===== src/rtl/alu_sequencer.sv =====
// alu_sequencer: 2-entry command FIFO feeding an external ALU with a fixed result latency,
// then holding the captured result until the consumer takes it.
module alu_sequencer #(
    parameter int WIDTH   = 20,
    parameter int ALU_LAT = 1,
    parameter int CNT_W   = 16
) (
    input  logic             clk,
    input  logic             rst_n,
    input  logic             cmd_valid,
    output logic             cmd_ready,
    input  logic [WIDTH-1:0] cmd_op1,
    input  logic [WIDTH-1:0] cmd_op2,
    input  logic [1:0]       cmd_operation,
    input  logic             cmd_sign,
    output logic [WIDTH-1:0] alu_op1,
    output logic [WIDTH-1:0] alu_op2,
    output logic [1:0]       alu_operation,
    output logic             alu_sign,
    input  logic [WIDTH-1:0] alu_result,
    output logic             rsp_valid,
    input  logic             rsp_ready,
    output logic [WIDTH-1:0] rsp_result,
    output logic [1:0]       rsp_operation,
    output logic             rsp_sign,
    output logic             busy,
    output logic [CNT_W-1:0] done_count
);
    localparam int EW = 2 * WIDTH + 3;
    typedef enum logic [1:0] {IDLE, WAIT, RESP} state_t;
    state_t        state_q;
    logic [3:0]    wait_q;
    logic [1:0]    cnt_q, cnt_d;
    logic [EW-1:0] head_q, head_d, tail_q, tail_d, cmd_ent;
    logic          push, pop;
    assign cmd_ent   = {cmd_op1, cmd_op2, cmd_operation, cmd_sign};
    assign cmd_ready = rst_n && cnt_q != 2'd2;
    assign push      = cmd_valid && cmd_ready;
    assign pop       = state_q == IDLE && cnt_q != 2'd0;
    assign busy      = cnt_q != 2'd0 || state_q != IDLE;
    // Head is always slot 0; a pop shifts the tail forward or takes a same-edge push directly.
    always_comb begin
        cnt_d  = cnt_q + {1'b0, push} - {1'b0, pop};
        head_d = pop ? (cnt_q == 2'd2 ? tail_q : cmd_ent) : (push && cnt_q == 2'd0 ? cmd_ent : head_q);
        tail_d = push && !pop && cnt_q == 2'd1 ? cmd_ent : tail_q;
    end
    always_ff @(posedge clk or negedge rst_n) begin
        if (!rst_n) begin
            cnt_q  <= '0;
            head_q <= '0;
            tail_q <= '0;
        end else begin
            cnt_q  <= cnt_d;
            head_q <= head_d;
            tail_q <= tail_d;
        end
    end
    always_ff @(posedge clk or negedge rst_n) begin
        if (!rst_n) begin
            state_q       <= IDLE;
            wait_q        <= '0;
            alu_op1       <= '0;
            alu_op2       <= '0;
            alu_operation <= '0;
            alu_sign      <= 1'b0;
            rsp_valid     <= 1'b0;
            rsp_result    <= '0;
            rsp_operation <= '0;
            rsp_sign      <= 1'b0;
            done_count    <= '0;
        end else begin
            case (state_q)
                IDLE: if (pop) begin
                    {alu_op1, alu_op2, alu_operation, alu_sign} <= head_q;
                    wait_q  <= 4'(ALU_LAT);
                    state_q <= WAIT;
                end
                WAIT: begin
                    wait_q <= wait_q - 4'd1;
                    if (wait_q == 4'd1) begin
                        rsp_result    <= alu_result;
                        rsp_operation <= alu_operation;
                        rsp_sign      <= alu_sign;
                        rsp_valid     <= 1'b1;
                        state_q       <= RESP;
                    end
                end
                RESP: if (rsp_ready) begin
                    rsp_valid  <= 1'b0;
                    done_count <= done_count + 1'b1;
                    state_q    <= IDLE;
                end
                default: state_q <= IDLE;
            endcase
        end
    end
endmodule


===== config.mk =====
export PLATFORM = asap7
export DESIGN_NAME = alu_sequencer
export DESIGN_NICKNAME = d
export VERILOG_FILES = /design/src/rtl/alu_sequencer.sv
export SDC_FILE = /design/constraint.sdc
export NUM_CORES = 1
export LEC_CHECK = 0
export BUFFER_PORTS_ARGS = -buffer_cell BUFx2_ASAP7_75t_R
export CORE_UTILIZATION = 62
export CORNER = BC
export DETAILED_ROUTE_END_ITERATION = 6
export PLACE_DENSITY = 0.87
export SYNTH_ARGS = -nofsm -noshare
export SYNTH_HDL_FRONTEND = slang
export SYNTH_SLANG_ARGS = --single-unit

===== constraint.sdc =====
# times in ps, capacitances in fF
create_clock -name clk -period 520 [get_ports clk]
set_input_delay 78 -clock clk [delete_from_list [all_inputs] [get_ports clk]]
set_output_delay 78 -clock clk [all_outputs]
set_load 2 [all_outputs]

# Word level (Yosys, flattened, before mapping)
# Index checks and enable logic that the tools add are counted.
# op_classes
add_sub_neg,4
eq_ne,9
muxes,12
reduce_logical,21
# ops
operator,count
43-bit 2-to-1 mux,3
"16-bit by 1-bit adder with 16-bit output, second input constant",1
2-bit nonzero test,5
"2-bit != test, second input constant",4
4-bit one-hot mux with 2 select lines,1
2-bit AND reduction,4
1-bit logical AND,6
2-bit 2-to-1 mux,3
2-bit one-hot mux with 3 select lines,1
3-bit AND reduction,2
"2-bit by 1-bit equality test with 1-bit output, second input constant",2
"2-bit equality test, second input constant",2
"4-bit by 1-bit equality test with 1-bit output, second input constant",1
2-bit zero test,2
4-bit 2-to-1 mux,1
"4-bit by 1-bit subtractor with 4-bit output, second input constant",1
2-bit by 1-bit adder with 2-bit output,1
1-bit 2-to-1 mux,2
1-bit one-hot mux with 2 select lines,1
2-bit by 1-bit subtractor with 2-bit output,1
1-bit zero test,1
1-bit logical OR,1
# word_totals
reg_bits,177
input_bits,67
out_inout_bits,85
wordCells,60

# Depth between registers and ports, before layout
# depth
ltp_word,6
depth_mapped,8
mapped_depth_nobuf,4

# Worst setup path after synthesis
# No wires, ideal clock.
# synth_timing
path_type,input -> register
startpoint,input rsp_ready
endpoint,register done_count[13]
setup_ps,15.3
arrival_ps,178.0
required_ps,504.7
path_slack_ps,326.7
path_stages,5
path_buffers,1
path_cell_list,INVx1 -> OR4x1 -> BUFx6f -> OR5x1 -> XNOR2x1
# synth_between
elab_chain_cells,1
# synth_rtl
element,line_no,rtl
from (decl),22,"input logic rsp_ready,"
2-bit AND reduction (no source line),n/a,
to (signal assigned),90,done_count <= done_count + 1'b1;
to (decl),27,output logic [CNT_W-1:0] done_count
# No other way between the ends.
# A chain may end at the register's enable or synchronous reset.

# Worst setup path after layout
# layout_timing
startpoint,register state_q[1]
endpoint,register tail_q[21]
# layout_between
elab_chain_cells,5
# layout_rtl
element,line_no,rtl
from (decl),31,state_t state_q;
from (signal assigned),60,state_q <= IDLE;
from (signal assigned),76,state_q <= WAIT;
from (signal assigned),85,state_q <= RESP;
2-bit zero test,39,assign pop = state_q == IDLE && cnt_q != 2'd0;
1-bit logical AND,39,
1-bit zero test,45,tail_d = push && !pop && cnt_q == 2'd1 ? cmd_ent : tail_q;
1-bit logical AND (2 in a row),45,
to (signal assigned),55,tail_q <= tail_d;
to (decl),34,"logic [EW-1:0] head_q, head_d, tail_q, tail_d, cmd_ent;"
# No other way between the ends.

==> qor.log <==
qor: status.outcome complete, no violations
qor: routing.drt_iter0_drc 210
qor: global_route.tot_gr_track_use 10.3%
qor: routing.route.detailed.drc 0
qor: sta.finalCritPeriodShare 61.3%
qor: setup_path.timing.rr.start state_q[1]$_DFFE_PN0P_
qor: routing.vias 8104
qor: sta.final-max-slew-violation-count 0
qor: setup_path.critPathArrivalTime 363 ps
qor: routing.antenna_violating_nets_left 0
qor: setup_path.critical_path_peak_fanout 48
qor: sta.maxSlewHeadroom 28.3%
qor: cts.cts-hold-fix-buffers 0
qor: pwr.p_leak 66.1 nW
qor: setup_path.timing.critical_path.to tail_q[21]$_DFFE_PN0P_
qor: flow_run.cap_viol_max_count 0
qor: logic_synthesis.synth_most_common_cell DFFASRHQNx1
qor: finish.post_route_utilization 75.2%
qor: logic_synthesis.yosysSeqAreaShare 55.0%
qor: logic_synthesis.synthTopCellsByArea DFFASRHQNx1 (55%), AO21x1 (9.4%), OA21x2 (5.9%)
qor: placed_design.placement.io_buffers 151
qor: cts.tritoncts done
qor: cts.cts.sink_count 177
qor: logic_synthesis.yosys-top-cells-count DFFASRHQNx1 (177), INVx1 (139), AO21x1 (131)
qor: placed_design.place_inst 1216
qor: routing.detail_route.wirelength 2180 um
qor: pwr.vdd.ir_drop.worst 5.83 mV
qor: sta.tightestPinTransition 230 ps
qor: global_route.wire_length_of_the_first_global_routing_pass 3530 um
qor: setup_path.worst_setup_path_end_kind flop
qor: cts.clkTransAtPathRegs 12 ps
qor: die.num_io_pins 152
qor: finish.area_of_the_multi_input_gates 44.2 um^2
qor: finish.layout.area.seq 67.1 um^2
qor: global_route.grt_overflow_total 0
qor: sta.report.final.hold_viol_count 0
qor: sta.final.setup.tns 0 ps
qor: finish.drive_above_1_share 28.3%
qor: finish.stdcell_count 1245
qor: cts.cts-root-buf BUFx4
qor: sta.period_needed 319 ps
qor: placed_design.routabilityCongestion 0.565
qor: die.initial_utilization 63.3%
qor: routing.route.detailed.wl_per_inst 1.75 um
qor: setup_path.worstReg2RegEnd tail_q[21]$_DFFE_PN0P_
qor: logic_synthesis.syn_area 122 um^2
qor: logic_synthesis.synth_cell_type_count 25
qor: cts.cts_resized 0
qor: pwr.power_density 18600 nW/um^2
qor: logic_synthesis.number_of_warnings_reported_in_the_yosys_synthesis_log 1
qor: setup_path.critical_path.startpoint state_q[1]$_DFFE_PN0P_
qor: routing.dr.pass1.iters 4
qor: cts.cts_buffers 17
qor: logic_synthesis.avgSynthCellArea 0.146 um^2
qor: logic_synthesis.synth.ff_latch_count 177
qor: sta.final.hold.worst_slack 22.6 ps
qor: min_path.hold_class input port to async pin
qor: logic_synthesis.synth-main-ff-cell DFFASRHQNx1
qor: cts.cts-root-to-sink-buffers 2
qor: logic_synthesis.synth_top_area_share 55.0%
qor: setup_path.path_class flop to flop
qor: logic_synthesis.syn_inst 834
qor: finish.antennaDiodeCount 0
qor: sta.max_clock_freq 3140 MHz
qor: die.die_x 16.0 um
qor: setup_path.crit_path_start_kind flop
qor: cts.post_cts.repair.setup_buffers 0
qor: finish.final_nets 1200
qor: setup_path.timing.reg2reg.worst_path_depth 4
qor: finish.filler_cell_count 976
qor: logic_synthesis.synth_top_cell_by_area DFFASRHQNx1
qor: cts.worstSkewPairLatency 64 ps
qor: setup_path.rrSetupSlack 201 ps
qor: finish.layout-area-overhead-vs-synth 18.8%
qor: logic_synthesis.async_flop_share 100%
qor: sta.clock_skew 7.31 ps
qor: die.overall_die_area 257 um^2
qor: global_route.grt_max_degree 116
qor: pwr.power.total 2.69 mW
qor: die.fp.dieH 16.0 um
qor: routing.post_detailed_route_via_to_cell_ratio 6.51
qor: cts.h-tree-depth 4
qor: die.rows 51
qor: setup_path.worstPathRequired 564 ps
qor: sta.rsz_0062_raised_after_global_routing false
qor: die.coreArea 193 um^2
qor: global_route.grt_pass1_vias 7368
qor: sta.count_of_endpoints_failing_setup_in_the_final_report 0
qor: placed_design.detailed_place_hpwl 1520 um
## state kept, by name, summed over array words and instances, names as in the netlist, 2 cells and up
signal and flops:
alu_op1 20, head_q 43, rsp_operation 2, cnt_q 2
state_q 2, rsp_result 20, tail_q 43, done_count 16
alu_op2 20, wait_q 4, alu_operation 2
## worst max-delay path: stages, from the launching register on
cell         delay (ps)
DFFASRHQNx1          59
AND2x2               66
OR5x1               100
BUFx3                39
AO21x1               18
## through the flow
step                worst slack [ps]  instance area, um^2
floorplan                        327                  130
CTS                              207                  145
finish                           201                  145
global placement                 216                  140
detailed placement               213                  140
global route                     192                  145
## final cells by class
cell class,count,area share [%]
sequential,177,46.3
multi-input combinational,463,30.5
timing repair buffer,158,8.12
tie,177,5.34
inverter,139,4.20
clock buffer,26,3.35
tap,102,2.05
clock inverter,3,0.161
## layer usage
layer	vias up	wire, um	track usage [%]
M1	3077	-	-
M2	4314	774	25.0
M3	599	1060	19.7
M4	114	239	2.86
M5	0	106	3.63
M6	0	0	0
M7	-	0	0
## where the power goes
part	internal (mW)	total (mW)	leakage [nW]	switching (mW)
registers	0.879	1.03	20.8	0.152
clock network	0.258	0.436	4.68	0.178
logic	0.590	1.23	40.6	0.636
## kinds of logic after synthesis
group | count (synthesis) | synth area share, %
AO/OA/AOI/OAI | 208 | 15.9
XOR/XNOR | 16 | 2.16
buffers and inverters | 193 | 8.76
flip-flops | 177 | 55.0
other | 1 | 0.0359
AND/OR/NAND/NOR | 239 | 18.1
## cell usage in the layout, fill, tap and decap left out
| master | n |
|---|---|
| BUFx10 | 16 |
| XNOR2x2 | 11 |
| BUFx3 | 5 |
| BUFx4 | 2 |
| BUFx12 | 2 |
| INVx4 | 1 |
| OA211x2 | 2 |
| OA21x2 | 71 |
| BUFx6f | 2 |
| OR5x1 | 5 |
| AO21x2 | 1 |
| INVx1 | 139 |
| INVx3 | 2 |
| BUFx2 | 152 |
| OAI21x1 | 3 |
| DFFASRHQNx1 | 177 |
| TIEHIx1 | 177 |
| OR2x2 | 3 |
| AND4x1 | 45 |
| AND2x4 | 1 |
| AOI21x1 | 1 |
| OR3x1 | 11 |
| OR4x1 | 9 |
| AO21x1 | 130 |
| BUFx8 | 5 |
| AND3x1 | 3 |
| AND5x2 | 1 |
| NAND2x1 | 74 |
| NOR2x1 | 41 |
| XNOR2x1 | 5 |
| AND2x2 | 46 |
## worst min path at each step
stage,from,endpoint,cells past startpoint
CTS,rst_n,cnt_q[1]$_DFF_PN0_,1
floorplan,rsp_valid$_DFFE_PN0P_,rsp_valid$_DFFE_PN0P_,1
global placement,rsp_valid$_DFFE_PN0P_,rsp_valid$_DFFE_PN0P_,1
global route,rst_n,cnt_q[1]$_DFF_PN0_,1
finish,rst_n,tail_q[27]$_DFFE_PN0P_,1
detailed placement,rsp_valid$_DFFE_PN0P_,rsp_valid$_DFFE_PN0P_,1
No activity file was read; power rests on OpenSTA's default activity.
